===== src/rtl/sub_arbiter.sv =====
`default_nettype none
// ============================================================================
//  Module      : sub_arbiter (with package parameters_pkg)
//  Description : Round-robin arbiter that shares one external subtraction
//                unit between N_REQ requesters. The winner's operands are
//                captured and presented to the unit, and the unit's result is
//                returned to that requester as a one-cycle response pulse.
//                The arbiter itself does no arithmetic.
//  Revision    : 1.0 - initial release
// ----------------------------------------------------------------------------
//  Parameters
//    SIZE           operand width (default parameters_pkg::DATA_WIDTH)
//    N_REQ          number of requesters, 2..8
//    TIMEOUT_CYCLES watchdog limit in WAIT cycles (watchdog build only)
//  Ports
//    clk, rst            clock, asynchronous active-high reset
//    req[N_REQ]          request levels, held until acked
//    a_in, b_in          packed operands, slice i at bit offset i*SIZE
//    ack[N_REQ]          one-hot pulse: request accepted, operands latched
//    rsp_valid[N_REQ]    one-hot pulse: rsp_result belongs to that requester
//    rsp_result[SIZE+1]  last result, held until the next response
//    busy                high whenever the FSM is not IDLE
//    err                 watchdog fault flag (tied 0 without the watchdog)
//    sub_start, sub_a, sub_b     drive the shared subtraction unit
//    sub_result, sub_done        returned by the shared subtraction unit
//  Build option
//    SUB_ARB_TIMEOUT_EN  when defined, adds a WAIT-cycle watchdog and a
//                        sticky FAULT state left only through rst.
// ============================================================================

package parameters_pkg;
    localparam int DATA_WIDTH = 8;
endpackage

module sub_arbiter
    import parameters_pkg::*;
#(
    parameter int SIZE           = DATA_WIDTH,
    parameter int N_REQ          = 4,
    parameter int TIMEOUT_CYCLES = 64
) (
    input  logic                  clk,
    input  logic                  rst,
    input  logic [N_REQ-1:0]      req,
    input  logic [N_REQ*SIZE-1:0] a_in,
    input  logic [N_REQ*SIZE-1:0] b_in,
    output logic [N_REQ-1:0]      ack,
    output logic [N_REQ-1:0]      rsp_valid,
    output logic [SIZE:0]         rsp_result,
    output logic                  busy,
    output logic                  err,
    output logic                  sub_start,
    output logic [SIZE-1:0]       sub_a,
    output logic [SIZE-1:0]       sub_b,
    input  logic [SIZE:0]         sub_result,
    input  logic                  sub_done
);

    localparam int c_ptr_w = (N_REQ > 1) ? $clog2(N_REQ) : 1;

    // Elaboration-time guard on the legal parameter range.
    if (N_REQ < 2 || N_REQ > 8 || TIMEOUT_CYCLES < 1 || SIZE < 1) begin : g_param_check
        $error("sub_arbiter: illegal parameter set");
    end

`ifdef SUB_ARB_TIMEOUT_EN
    typedef enum logic [1:0] {
        S_IDLE  = 2'd0,
        S_ISSUE = 2'd1,
        S_WAIT  = 2'd2,
        S_FAULT = 2'd3
    } state_t;

    localparam int c_cnt_w = $clog2(TIMEOUT_CYCLES + 1);

    logic [c_cnt_w-1:0] wd_cnt_q, wd_cnt_d;
    logic               err_q, err_d;
`else
    typedef enum logic [1:0] {
        S_IDLE  = 2'd0,
        S_ISSUE = 2'd1,
        S_WAIT  = 2'd2
    } state_t;
`endif

    state_t             state_q, state_d;
    logic [c_ptr_w-1:0] ptr_q, ptr_d;
    logic [c_ptr_w-1:0] owner_q, owner_d;
    logic [SIZE-1:0]    sub_a_q, sub_a_d;
    logic [SIZE-1:0]    sub_b_q, sub_b_d;
    logic [SIZE:0]      rsp_result_q, rsp_result_d;
    logic [N_REQ-1:0]   ack_q, ack_d;
    logic [N_REQ-1:0]   rsp_valid_q, rsp_valid_d;
    logic               sub_start_q, sub_start_d;
    logic               busy_q, busy_d;

    // Unpacked views of the operand buses.
    logic [SIZE-1:0] a_arr [N_REQ];
    logic [SIZE-1:0] b_arr [N_REQ];

    for (genvar gi = 0; gi < N_REQ; gi++) begin : g_unpack
        assign a_arr[gi] = a_in[gi*SIZE +: SIZE];
        assign b_arr[gi] = b_in[gi*SIZE +: SIZE];
    end

    // ------------------------------------------------------------------
    // Round-robin search: first requester at or above ptr, wrapping.
    // cand carries one spare bit so ptr+k never overflows before wrap.
    // ------------------------------------------------------------------
    logic               win_found;
    logic [c_ptr_w-1:0] win_idx;
    logic [c_ptr_w:0]   cand;

    always_comb begin
        win_found = 1'b0;
        win_idx   = '0;
        cand      = '0;
        for (int k = 0; k < N_REQ; k++) begin
            cand = {1'b0, ptr_q} + (c_ptr_w+1)'(k);
            if (cand >= (c_ptr_w+1)'(N_REQ)) begin
                cand = cand - (c_ptr_w+1)'(N_REQ);
            end
            if (!win_found && req[cand[c_ptr_w-1:0]]) begin
                win_found = 1'b1;
                win_idx   = cand[c_ptr_w-1:0];
            end
        end
    end

    // ------------------------------------------------------------------
    // Next-state logic. ack, sub_start and rsp_valid default to 0 so
    // they are single-cycle pulses by construction.
    // ------------------------------------------------------------------
    always_comb begin
        state_d      = state_q;
        ptr_d        = ptr_q;
        owner_d      = owner_q;
        sub_a_d      = sub_a_q;
        sub_b_d      = sub_b_q;
        rsp_result_d = rsp_result_q;
        ack_d        = '0;
        rsp_valid_d  = '0;
        sub_start_d  = 1'b0;
`ifdef SUB_ARB_TIMEOUT_EN
        wd_cnt_d     = wd_cnt_q;
`endif

        case (state_q)
            S_IDLE: begin
                // Registering ack/sub_start here makes them visible in
                // exactly the ISSUE cycle.
                if (win_found) begin
                    sub_a_d        = a_arr[win_idx];
                    sub_b_d        = b_arr[win_idx];
                    owner_d        = win_idx;
                    ack_d[win_idx] = 1'b1;
                    sub_start_d    = 1'b1;
                    state_d        = S_ISSUE;
                end
            end

            S_ISSUE: begin
                state_d = S_WAIT;
`ifdef SUB_ARB_TIMEOUT_EN
                wd_cnt_d = '0;
`endif
            end

            S_WAIT: begin
                if (sub_done) begin
                    rsp_result_d         = sub_result;
                    rsp_valid_d[owner_q] = 1'b1;
                    ptr_d   = (owner_q == c_ptr_w'(N_REQ - 1)) ? '0
                                                               : owner_q + c_ptr_w'(1);
                    state_d = S_IDLE;
                end
`ifdef SUB_ARB_TIMEOUT_EN
                // wd_cnt holds the number of completed WAIT cycles, so
                // the limit is hit in the TIMEOUT_CYCLES-th WAIT cycle.
                else if (wd_cnt_q == c_cnt_w'(TIMEOUT_CYCLES - 1)) begin
                    rsp_result_d         = '0;
                    rsp_valid_d[owner_q] = 1'b1;
                    state_d              = S_FAULT;
                end else begin
                    wd_cnt_d = wd_cnt_q + c_cnt_w'(1);
                end
`endif
            end

`ifdef SUB_ARB_TIMEOUT_EN
            S_FAULT: begin
                state_d = S_FAULT;
            end
`endif

            default: begin
                state_d = S_IDLE;
            end
        endcase

        busy_d = (state_d != S_IDLE);
`ifdef SUB_ARB_TIMEOUT_EN
        err_d  = (state_d == S_FAULT);
`endif
    end

    always_ff @(posedge clk or posedge rst) begin
        if (rst) begin
            state_q      <= S_IDLE;
            ptr_q        <= '0;
            owner_q      <= '0;
            sub_a_q      <= '0;
            sub_b_q      <= '0;
            rsp_result_q <= '0;
            ack_q        <= '0;
            rsp_valid_q  <= '0;
            sub_start_q  <= 1'b0;
            busy_q       <= 1'b0;
`ifdef SUB_ARB_TIMEOUT_EN
            wd_cnt_q     <= '0;
            err_q        <= 1'b0;
`endif
        end else begin
            state_q      <= state_d;
            ptr_q        <= ptr_d;
            owner_q      <= owner_d;
            sub_a_q      <= sub_a_d;
            sub_b_q      <= sub_b_d;
            rsp_result_q <= rsp_result_d;
            ack_q        <= ack_d;
            rsp_valid_q  <= rsp_valid_d;
            sub_start_q  <= sub_start_d;
            busy_q       <= busy_d;
`ifdef SUB_ARB_TIMEOUT_EN
            wd_cnt_q     <= wd_cnt_d;
            err_q        <= err_d;
`endif
        end
    end

    assign ack        = ack_q;
    assign rsp_valid  = rsp_valid_q;
    assign rsp_result = rsp_result_q;
    assign sub_start  = sub_start_q;
    assign sub_a      = sub_a_q;
    assign sub_b      = sub_b_q;
    assign busy       = busy_q;
`ifdef SUB_ARB_TIMEOUT_EN
    assign err        = err_q;
`else
    assign err        = 1'b0;
`endif

endmodule

`default_nettype wire

===== config.mk =====
export PLATFORM = ihp-sg13g2
export DESIGN_NAME = sub_arbiter
export DESIGN_NICKNAME = d
export VERILOG_FILES = /design/src/rtl/sub_arbiter.sv
export SDC_FILE = /design/constraint.sdc
export NUM_CORES = 1
export LEC_CHECK = 0
export BUFFER_PORTS_ARGS = -buffer_cell sg13g2_buf_2
export CELL_PAD_IN_SITES_DETAIL_PLACEMENT = 1
export CELL_PAD_IN_SITES_GLOBAL_PLACEMENT = 2
export CORE_ASPECT_RATIO = 0.8
export CORE_MARGIN = 20
export CORE_UTILIZATION = 32
export DETAILED_ROUTE_END_ITERATION = 8
export GPL_TIMING_DRIVEN = 0
export PLACE_DENSITY_LB_ADDON = 0.1
export SETUP_SLACK_MARGIN = 0.1
export SYNTH_ARGS = -nofsm -noshare
export SYNTH_HDL_FRONTEND = slang
export SYNTH_SLANG_ARGS = --single-unit
export TNS_END_PERCENT = 5

===== constraint.sdc =====
create_clock -name clk -period 2.8 [get_ports clk]
set_clock_uncertainty 0.2 [all_clocks]
set_input_delay 0.28 -clock clk [delete_from_list [all_inputs] [get_ports clk]]
set_output_delay 0.28 -clock clk [all_outputs]
set_load 0.02 [all_outputs]

===== ihp-sg13g2_excerpts/config.mk =====
# From ihp-sg13g2/config.mk (excerpt)
# The design's config.mk overrides what is set with ?=.
export DONT_USE_CELLS += \
sg13g2_lgcp_1 \
sg13g2_sighold \
sg13g2_slgcp_1 \
sg13g2_dfrbp_2
export IO_PLACER_V ?= Metal2
export IO_PLACER_H ?= Metal3
export MIN_ROUTING_LAYER    ?= Metal2
export MAX_ROUTING_LAYER    ?= Metal5

===== ihp-sg13g2_excerpts/tech.lef =====
# From ihp-sg13g2/lef/sg13g2_tech.lef (excerpt)
LAYER Metal2
  TYPE ROUTING ;
  DIRECTION VERTICAL ;
  PITCH 0.48 ;
  WIDTH 0.20 ;
END Metal2
LAYER Metal3
  TYPE ROUTING ;
  DIRECTION HORIZONTAL ;
  PITCH 0.42 ;
  WIDTH 0.20 ;
END Metal3
LAYER Metal4
  TYPE ROUTING ;
  DIRECTION VERTICAL ;
  PITCH 0.48 ;
  WIDTH 0.20 ;
END Metal4
LAYER Metal5
  TYPE ROUTING ;
  DIRECTION HORIZONTAL ;
  PITCH 0.42 ;
  WIDTH 0.20 ;
END Metal5
# From ihp-sg13g2/lef/sg13g2_stdcell.lef (excerpt)
SITE CoreSite
  CLASS CORE ;
  SIZE 0.48 BY 3.78 ;
END CoreSite

===== ihp-sg13g2_excerpts/setRC.tcl =====
# From ihp-sg13g2/setRC.tcl (excerpt)
# kohm/um and pF/um, for estimates until the routed wires are extracted.
set_layer_rc -layer Metal2 -resistance 2.53519E-03 -capacitance 1.69121E-04
set_layer_rc -layer Metal3 -resistance 1.54329E-03 -capacitance 1.82832E-04
set_layer_rc -layer Metal4 -resistance 6.31424E-04 -capacitance 1.66454E-04
set_layer_rc -layer Metal5 -resistance 6.84051E-04 -capacitance 8.57431E-05
set_wire_rc -signal -resistance 2.07259E-03 -capacitance 1.73072E-04
set_wire_rc -clock -resistance 2.48603E-03 -capacitance 1.44812E-04

===== ihp-sg13g2_excerpts/cells.lib =====
/* Excerpt of the cell library that the flow read, with its values unchanged. It holds, for a
   selection of cell families, the type with the most total area after synthesis of the first run.
   Some cells of the worst setup path after synthesis of the first run are included. Some of that
   path's arcs have their delay table, in full. Other cells, attributes and tables are omitted. */
/* ihp-sg13g2/lib/sg13g2_stdcell_typ_1p20V_25C.lib */
library (sg13g2_stdcell_typ_1p20V_25C) {
  delay_model : table_lookup;
  capacitive_load_unit (1,pf);
  leakage_power_unit : "1pW";
  time_unit : "1ns";
  voltage_unit : "1V";
  nom_temperature : 25;
  nom_voltage : 1.2;
  operating_conditions (sg13g2_stdcell_typ_1p20V_25C) {
    process : 1;
    temperature : 25;
    voltage : 1.2;
  }
  lu_table_template (TIMING_DELAY_7x7ds1) {
    variable_1 : input_net_transition;
    variable_2 : total_output_net_capacitance;
  }
  cell (sg13g2_a221oi_1) {
    area : 14.5152;
    cell_leakage_power : 157.856;
    pin (Y) {
      direction : "output";
      function : "!((A1*A2)+(B1*B2)+C1)";
    }
    pin (A1) {
      direction : "input";
      capacitance : 0.00296655;
    }
    pin (A2) {
      direction : "input";
      capacitance : 0.00300247;
    }
    pin (B1) {
      direction : "input";
      capacitance : 0.00292453;
    }
    pin (B2) {
      direction : "input";
      capacitance : 0.00302059;
    }
    pin (C1) {
      direction : "input";
      capacitance : 0.0028559;
    }
  }
  cell (sg13g2_and3_1) {
    area : 12.7008;
    cell_leakage_power : 146.662;
    pin (X) {
      direction : "output";
      function : "(A*B*C)";
    }
    pin (A) {
      direction : "input";
      capacitance : 0.00253572;
    }
    pin (B) {
      direction : "input";
      capacitance : 0.00251441;
    }
    pin (C) {
      direction : "input";
      capacitance : 0.00252248;
    }
  }
  cell (sg13g2_buf_8) {
    area : 23.5872;
    pin (X) {
      direction : "output";
      function : "A";
      timing () {
        related_pin : "A";
        timing_sense : positive_unate;
        timing_type : combinational;
        cell_fall (TIMING_DELAY_7x7ds1) {
          index_1 ("0.0186, 0.0966, 0.174, 0.3294, 0.6408, 1.263, 2.5074");
          index_2 ("0.001, 0.1872, 0.312, 0.5184, 0.864, 1.44, 2.4");
          values ( \
            "0.0630408, 0.128584, 0.164302, 0.222447, 0.319423, 0.480942, 0.749679", \
            "0.100198, 0.166951, 0.202729, 0.260967, 0.357986, 0.519298, 0.787991", \
            "0.124937, 0.193854, 0.229647, 0.287936, 0.384826, 0.546217, 0.814808", \
            "0.160674, 0.234479, 0.270332, 0.328381, 0.425315, 0.58644, 0.855168", \
            "0.209615, 0.292884, 0.329405, 0.386781, 0.483137, 0.643491, 0.912004", \
            "0.270826, 0.368124, 0.405768, 0.465241, 0.5607, 0.720198, 0.98756", \
            "0.347584, 0.465706, 0.509064, 0.569767, 0.666411, 0.82741, 1.09411" \
          );
        }
      }
    }
    pin (A) {
      direction : "input";
      capacitance : 0.00856578;
    }
  }
  cell (sg13g2_dfrbpq_1) {
    area : 48.9888;
    cell_leakage_power : 510.516;
    pin (Q) {
      direction : "output";
      function : "IQ";
    }
    pin (CLK) {
      direction : "input";
      capacitance : 0.00276968;
    }
    pin (D) {
      direction : "input";
      capacitance : 0.00141962;
    }
    pin (RESET_B) {
      direction : "input";
      capacitance : 0.00508666;
    }
    ff (IQ,IQN) {
      clear : "RESET_B'";
      clocked_on : "CLK";
      next_state : "D";
    }
  }
  cell (sg13g2_inv_1) {
    area : 5.4432;
    cell_leakage_power : 63.0032;
    pin (Y) {
      direction : "output";
      function : "!(A)";
    }
    pin (A) {
      direction : "input";
      capacitance : 0.00286745;
    }
  }
  cell (sg13g2_or4_1) {
    area : 14.5152;
    pin (X) {
      direction : "output";
      function : "(A+B+C+D)";
      timing () {
        related_pin : "C";
        timing_sense : positive_unate;
        timing_type : combinational;
        cell_fall (TIMING_DELAY_7x7ds1) {
          index_1 ("0.0186, 0.0966, 0.174, 0.3294, 0.6408, 1.263, 2.5074");
          index_2 ("0.001, 0.0234, 0.039, 0.0648, 0.108, 0.18, 0.3");
          values ( \
            "0.166238, 0.252877, 0.294672, 0.356589, 0.454799, 0.615515, 0.882243", \
            "0.191865, 0.279143, 0.320768, 0.382448, 0.481033, 0.642073, 0.908289", \
            "0.213231, 0.301363, 0.343039, 0.405562, 0.50387, 0.664672, 0.931329", \
            "0.247228, 0.338341, 0.380683, 0.443769, 0.542969, 0.704174, 0.971078", \
            "0.297217, 0.393971, 0.437515, 0.501449, 0.600507, 0.762731, 1.03029", \
            "0.365647, 0.474943, 0.520786, 0.586176, 0.686071, 0.84759, 1.11574", \
            "0.463388, 0.592386, 0.643482, 0.712625, 0.816076, 0.978397, 1.24595" \
          );
        }
      }
    }
    pin (A) {
      direction : "input";
      capacitance : 0.00258785;
    }
    pin (B) {
      direction : "input";
      capacitance : 0.00249715;
    }
    pin (C) {
      direction : "input";
      capacitance : 0.00246439;
    }
    pin (D) {
      direction : "input";
      capacitance : 0.00238229;
    }
  }
}

[Cells and area after synthesis of the first run, for the excerpt's cell types]
Instances and area
  dfrbpq_1: number 40, total area 1959.6 µm²
  a221oi_1: number 17, total area 246.8 µm²
  inv_1: number 40, total area 217.7 µm²
  and3_1: number 17, total area 215.9 µm²
  buf_8: number 7, total area 165.1 µm²
  or4_1: number 2, total area 29.0 µm²
  types not in the excerpt (25): number 118, total area 1278.5 µm²
  total: number 241, total area 4112.6 µm²

[Worst setup path after synthesis of the first run, arc by arc]
OpenSTA, ideal clock, no wires.
Start of the path
  path kind: input to register
  input arrival: 0.2800 ns
Arcs
  nor2b_2: timing arc B_N->Y, edges fall->fall, input slew 0.0000 ns, load 0.0083 pF, cell delay 0.0707 ns
  or4_1: timing arc C->X, edges fall->fall, input slew 0.0355 ns, load 0.0084 pF, cell delay 0.2006 ns
  buf_8: timing arc A->X, edges fall->fall, input slew 0.0594 ns, load 0.0410 pF, cell delay 0.0967 ns
  buf_8: timing arc A->X, edges fall->fall, input slew 0.0320 ns, load 0.0374 pF, cell delay 0.0823 ns
  and3_1: timing arc C->X, edges fall->fall, input slew 0.0299 ns, load 0.0032 pF, cell delay 0.0803 ns
  o21ai_1: timing arc A2->Y, edges fall->rise, input slew 0.0232 ns, load 0.0031 pF, cell delay 0.0749 ns
  a22oi_1: timing arc B2->Y, edges rise->fall, input slew 0.0684 ns, load 0.0014 pF, cell delay 0.0527 ns
At the end point
  data arrival time: 0.9382 ns
  required time: 2.4718 ns
  path slack: 1.5335 ns

==> results of run 1 <==
sequential cells by signal (all words and copies together) (netlist names):
| name | cells |
|---|---|
| sub_a | 8 |
| ack | 4 |
| rsp_valid | 4 |
| state_q | 1 |
| sub_b | 8 |
| owner_q | 2 |
| sub_start | 1 |
| rsp_result | 9 |
| ptr_q | 2 |
| busy | 1 |
per-stage QoR:
stage,std cells,hold slack [ns],cell area [um^2]
floorplan,241,0.0868,4110
global placement,355,0.0852,5150
detailed placement,375,0.0897,5290
CTS,384,0.0311,5420
global route,384,0.0180,5420
finish,384,0.0429,5420
power breakdown:
part / switching (W) / internal (W)
combinational: 0.000590 / 0.000474
sequential: 0.0000927 / 0.00112
clock: 0.000129 / 0.000118
layer usage:
| metal | vias to the layer above | part of all wire, % | global-route usage [%] |
|---|---|---|---|
| Metal1 | 1165 | - | - |
| Metal4 | 0 | 0.37 | 0.0394 |
| Metal3 | 8 | 47 | 12.0 |
| Metal5 | - | 0 | 0 |
| Metal2 | 983 | 52 | 17.2 |
placed cells by master (no fill, tap or decap):
cell	n
sg13g2_buf_2	119
sg13g2_inv_1	40
sg13g2_dfrbpq_1	40
sg13g2_buf_1	24
sg13g2_o21ai_1	21
sg13g2_a221oi_1	17
sg13g2_and3_1	17
sg13g2_a22oi_1	17
sg13g2_a21oi_1	13
sg13g2_mux2_1	10
sg13g2_buf_4	10
sg13g2_a21oi_2	8
sg13g2_buf_8	7
sg13g2_nor2b_1	6
sg13g2_nor2_1	6
sg13g2_nor3_1	6
sg13g2_nand2_1	4
sg13g2_nand2b_1	3
sg13g2_or2_1	2
sg13g2_or4_1	2
sg13g2_a21o_1	2
sg13g2_nand3b_1	1
sg13g2_nor4_1	1
sg13g2_inv_2	1
sg13g2_nor3_2	1
sg13g2_nor2b_2	1
sg13g2_buf_16	1
sg13g2_or2_2	1
sg13g2_xor2_1	1
sg13g2_and2_1	1
sg13g2_tielo	1
final timing paths:
path / startpoint / endpoint / slack, ns / depth (start not counted)
setup / recovery: sub_start / sub_a[7] / 1.19 / 8
setup reg to reg: sub_start / sub_a[7] / 1.19 / 8
min in group asynchronous: rst / sub_b[7] / 0.11 / 2
hold reg to reg: sub_b[7] / sub_b[7] / 0.10 / 2
max in group asynchronous: rst / ack[0] / 1.69 / 4
hold / removal: sub_result[8] / rsp_result[8] / 0.04 / 2
kinds of logic (layout without fill, tap and decap cells):
group                  after synthesis  in the layout
multiplexers                        10             10
buffers and inverters               59            202
AO/OA/AOI/OAI                       78             78
XOR/XNOR                             1              1
AND/OR/NAND/NOR                     52             52
other                                1              1
flip-flops                          40             40
cell type report:
type                       count  area [um^2]  area share [%]
buffer                        18          299            5.52
clock buffer                   9          131            2.41
inverter                      41          225            4.15
multi-input combinational    141         1620            29.9
sequential                    40         1960            36.1
tie                            1         7.26           0.134
timing repair buffer         134         1180            21.7
==> results.yml, run 1 <==
status:
  outcome: "finished clean"
critical_path:
  cp.buffers_inverters: 4
  slowest_stage: "sg13g2_dfrbpq_1"
  worst_path_required_ns: 2.71
  critical_path_start_end_classification: "flip-flop to flip-flop"
  critical_path_arrival_ns: 1.52
  timing.critical_path.to_type: "flip-flop"
  path_max_fanout: 8
  worstPathCellList: "or2_1, or2_1, buf_2, buf_1, buf_2, buf_1, a221oi_1, a22oi_1"
  slowest_delay_ns: 0.21
  critical_path.startpoint_type: "flip-flop"
  critical_path.top_delay_family: "buffers and inverters"
global_routing:
  grt_overflow: 0
  groute.usage.overall_pct: 7.17
  first_pass_grt_wire_length_mm: 18.1
  number_of_global_route_vias_before_repair: 2416
  grt_max_degree: 9
  initial_antenna_violation_count: 0
detailed_routing:
  wl_per_cell_um: 32.9
  vias: 2156
  metal4WireLength_um: 47
  routed_wirelength_mm: 12.7
  detailed_routed_wire_length_on_metal3_mm: 5.98
  detail_route.first_pass.iterations: 4
  antenna_violating_nets_post_route: 0
  detailedRoute.firstIterationViolations: 103
  metal2Wirelength_mm: 6.63
  remaining_drc_errors: 0
  detail_route.vias_per_cell: 5.61
finish:
  final.fill_count: 895
  layout-drive-gt1-share_pct: 38.8
  share_of_the_core_filled_with_cells_in_the_final_layout_pct: 43.7
  antenna_cells: 0
  finish.net_count: 466
  syn_to_final_growth_pct: 31.8
synth:
  xor_xnor_cell_area_share_of_the_yosys_netlist_pct: 0.353
  post_synth.cell_area_avg_um2: 17.1
  postSynth.topFlopCell: "sg13g2_dfrbpq_1"
  yosysTopAreaCell: "sg13g2_dfrbpq_1"
  yosysSeqAreaShare_pct: 47.6
  synth_cells: 241
  synthTopCellsByCount: "sg13g2_dfrbpq_1, sg13g2_inv_1, sg13g2_o21ai_1"
  yosys_warnings: 1
  synthSimpleGateAreaFrac_pct: 13.2
  synth_top_cell_area_share_pct: 47.6
  post_synthesis_net_count: 321
  synth_area_um2: 4110
  ys_ff_latch: 40
  muxShareOfSynthArea_pct: 4.41
  synth_comb_area_leader: "compound AO/OA/AOI/OAI gates"
  synth_area_leaders: "sg13g2_dfrbpq_1, sg13g2_a221oi_1, sg13g2_inv_1"
  yosysUniqueCellTypes: 31
  area_fraction_in_compound_gates_after_synthesis_pct: 21.4
floorplanning:
  fp.dieH_um: 141
  core_region_area_um2: 12400
  die_width_um: 167
  initial_core_util_pct: 33.2
  taps: 0
  top_level_ports: 116
  die_area_um2: 23600
  rows: 26
clock_network:
  clockBufferDepth: 2
  clock_buffers_created_by_tritoncts: 9
  clk-insertion-delay-late_ns: 0.23
  cts_htree_levels: 3
  cts_tree: "built"
  cts_setup_buffers: 0
  hold_buffers: 0
  cts-root-buf: "sg13g2_buf_4"
  clk_transition_reported_paths_ns: 0.05
  quantity_of_gates_resized_following_cts: 0
  cts.sink_count: 40
timing:
  fmax_mhz: 620
  finalSetupTns_ns: 0
  hold_viol: 0
  slew_of_the_pin_with_the_lowest_slew_margin_ns: 0.293
  timing.max_slew.rel_slack_pct: 88.3
  slew_limit_fails: 0
  final-setup-viol-count: 0
  timing.final.crit_period_ns: 1.61
  final_period_utilization_pct: 57.6
  final_critical_path_setup_slack_ns: 1.19
  rsz0062_at_grt: "no"
  pins_over_their_fanout_limit: 0
placed_design:
  dp_slack_ns: 0.977
  place_hpwl_mm: 10.6
  port-buffer-count: 114
  gp_routability_congestion: 0.583
power:
  total_leakage_power_nw: 434
  ir_worst_vdd_uv: 4580
  powerDensity_nw_per_um2: 466
  total_power_w: 0.00252
hold_path:
  hp-class: "primary input to flip-flop"
run:
  drv.max_cap_violation_count: 0
No activity file was read; power rests on OpenSTA's default activity.
==> run 2, diff against run 1 <==
--- a/config.mk
+++ b/config.mk
@@ -10,7 +10,7 @@
 export CELL_PAD_IN_SITES_GLOBAL_PLACEMENT = 2
 export CORE_ASPECT_RATIO = 0.8
 export CORE_MARGIN = 20
-export CORE_UTILIZATION = 32
+export CORE_UTILIZATION = 30
 export DETAILED_ROUTE_END_ITERATION = 8
 export GPL_TIMING_DRIVEN = 0
 export PLACE_DENSITY_LB_ADDON = 0.1
==> constraint.sdc (replaced) <==
create_clock -name clk -period 1.5 [get_ports clk]
set_clock_uncertainty 0.2 [all_clocks]
set_input_delay 0.15 -clock clk [delete_from_list [all_inputs] [get_ports clk]]
set_output_delay 0.15 -clock clk [all_outputs]
set_load 0.02 [all_outputs]
==> run 2 against run 1 <==
Against the previous run: register-to-register slack got worse by 1.1 ns; clock power rose by 90%; worst hold slack got worse by 0.033 ns; first-iteration DRC count fell by 12%; routed wire length rose by 10%; final cell count rose by 14%.
==> results.yml, run 2 (synthesis gave the netlist of run 1 again) <==
status:
  outcome: "finished clean"
critical_path:
  slowest_delay_ns: 0.23
  timing.critical_path.to_type: "flip-flop"
  r2r_slack_ns: 0.11
  critical_path.top_delay_family: "buffers and inverters"
  critical_path_arrival_ns: 1.29
  critical_path_start_end_classification: "flip-flop to flip-flop"
  timing.rr.start: "ptr_q[1]"
  worst_r2r_endpoint: "sub_a[2]"
  critical_path.startpoint_type: "flip-flop"
  path_max_fanout: 8
  cp.buffers_inverters: 4
  rr_worst_depth: 8
  most_frequent_cell_on_the_critical_path: "sg13g2_buf_16"
  worst_path_required_ns: 1.39
  slowest_stage: "sg13g2_dfrbpq_2"
  worstPathCellList: "buf_1, or4_1, buf_8, buf_16, buf_16, and3_1, o21ai_1, a22oi_1"
global_routing:
  first_pass_grt_wire_length_mm: 20.1
  grt_overflow: 0
  number_of_global_route_vias_before_repair: 2694
  groute.usage.overall_pct: 7.46
  grt_max_degree: 9
  initial_antenna_violation_count: 0
finish:
  share_of_the_core_filled_with_cells_in_the_final_layout_pct: 50.7
  final_design_area_no_fill_um2: 6510
  layout-drive-gt1-share_pct: 38.5
  layout.cells.most_common_list: "sg13g2_buf_2, sg13g2_dlygate4sd3_1, sg13g2_inv_1, sg13g2_dfrbpq_1, sg13g2_buf_1"
  final_common_cell: "sg13g2_buf_2"
  syn_to_final_growth_pct: 58.3
  largest_register_ff_count: 9
  layoutNonFillerInstCount: 439
  finish.net_count: 521
  antenna_cells: 0
clock_network:
  cts_htree_levels: 3
  clock_buffers_created_by_tritoncts: 9
  clk_transition_reported_paths_ns: 0.05
  cts.sink_count: 40
  clockBufferDepth: 2
  cts-root-buf: "sg13g2_buf_4"
  cts_tree: "built"
  clk-insertion-delay-late_ns: 0.23
floorplanning:
  initial_core_util_pct: 32.1
  fp.dieH_um: 145
  taps: 0
  core_region_area_um2: 12800
  top_level_ports: 116
  die_width_um: 171
  die_area_um2: 24700
  rows: 26
detailed_routing:
  wl_per_cell_um: 31.8
  detailed_routed_wire_length_on_metal3_mm: 6.35
  routed_wirelength_mm: 14.0
  antenna_violating_nets_post_route: 0
  detailedRoute.firstIterationViolations: 91
  vias: 2390
  metal4WireLength_um: 71
  remaining_drc_errors: 0
  detail_route.vias_per_cell: 5.44
  metal2Wirelength_mm: 7.54
  detail_route.first_pass.iterations: 4
placed_design:
  port-buffer-count: 114
  detailed_place.area_um2: 5290
  place_hpwl_mm: 10.9
  numPlacedInstances: 375
  gp_routability_congestion: 0.523
timing:
  finalSetupTns_ns: 0
  timing.final.crit_period_ns: 1.39
  final_period_utilization_pct: 92.8
  fmax_mhz: 718
  hold_viol: 0
  slew_limit_fails: 0
  timing.max_slew.rel_slack_pct: 88.5
  final-setup-viol-count: 0
  slew_of_the_pin_with_the_lowest_slew_margin_ns: 0.288
  pins_over_their_fanout_limit: 0
  rsz0062_at_grt: "yes"
power:
  powerDensity_nw_per_um2: 792
  total_power_w: 0.00516
  total_leakage_power_nw: 413
  ir_worst_vdd_uv: 5680
hold_path:
  timing.hold.worst_endpoint: "sub_b[1]"
  hp-start: "b_in[1]"
  timing.hold.worst_path_depth: 4
  hp-class: "primary input to flip-flop"
run:
  drv.max_cap_violation_count: 0
## run 2: worst max path at each step
stage | cells after the start | startpoint | to
floorplan | 1 | rst | ack[0]
global placement | 2 | rst | sub_a[2]
detailed placement | 9 | req[3] | sub_b[7]
CTS | 7 | ptr_q[0] | sub_a[2]
global route | 8 | ptr_q[1] | sub_a[2]
finish | 8 | ptr_q[1] | sub_a[2]
## run 2: layout make-up
class,instances,area (um^2)
timing repair buffer,189,2190
clock buffer,9,131
multi-input combinational,141,1640
buffer,18,356
inverter,41,229
sequential,40,1970
fill,865,6320
tie,1,7.26
## run 2: worst min-delay path, delay by kind of cell
family / cells / cell delay [ns]
AOI/OAI and AO/OA: 2 / 0.13
buffers and inverters: 1 / 0.06
and+or+nand+nor: 1 / 0.07
## run 2: timing repair
item                       4_1_cts  5_1_grt
pin swaps                        3       15
setup buffers                    3        8
hold buffers                    44        0
hold endpoints to repair        27        0
gates resized for setup         18       28
cloned                           0        0
setup endpoints to repair       19       22
## run 2: routing by layer
layer / up-vias / part of all wire, % / global-route usage [%]
Metal1: 1283 / - / -
Metal2: 1095 / 54 / 18.1
Metal3: 12 / 45 / 12.3
Metal4: 0 / 0.51 / 0
Metal5: - / 0 / 0
## run 2: metrics by stage
| step | setup slack, ns | hold WS (ns) |
|---|---|---|
| after global routing | 0.0205 | 0.00488 |
| after CTS | 0.0543 | 0.0000492 |
| after floorplan | 0.246 | 0.0550 |
| after detailed placement | -0.204 | 0.0888 |
| after global placement | -0.176 | 0.0858 |
| final | 0.107 | 0.00989 |
## run 2: power by group
group	switching (W)	internal, W	total, W
combinational	0.00119	0.00121	0.00240
sequential	0.000182	0.00210	0.00229
clock	0.000248	0.000220	0.000469
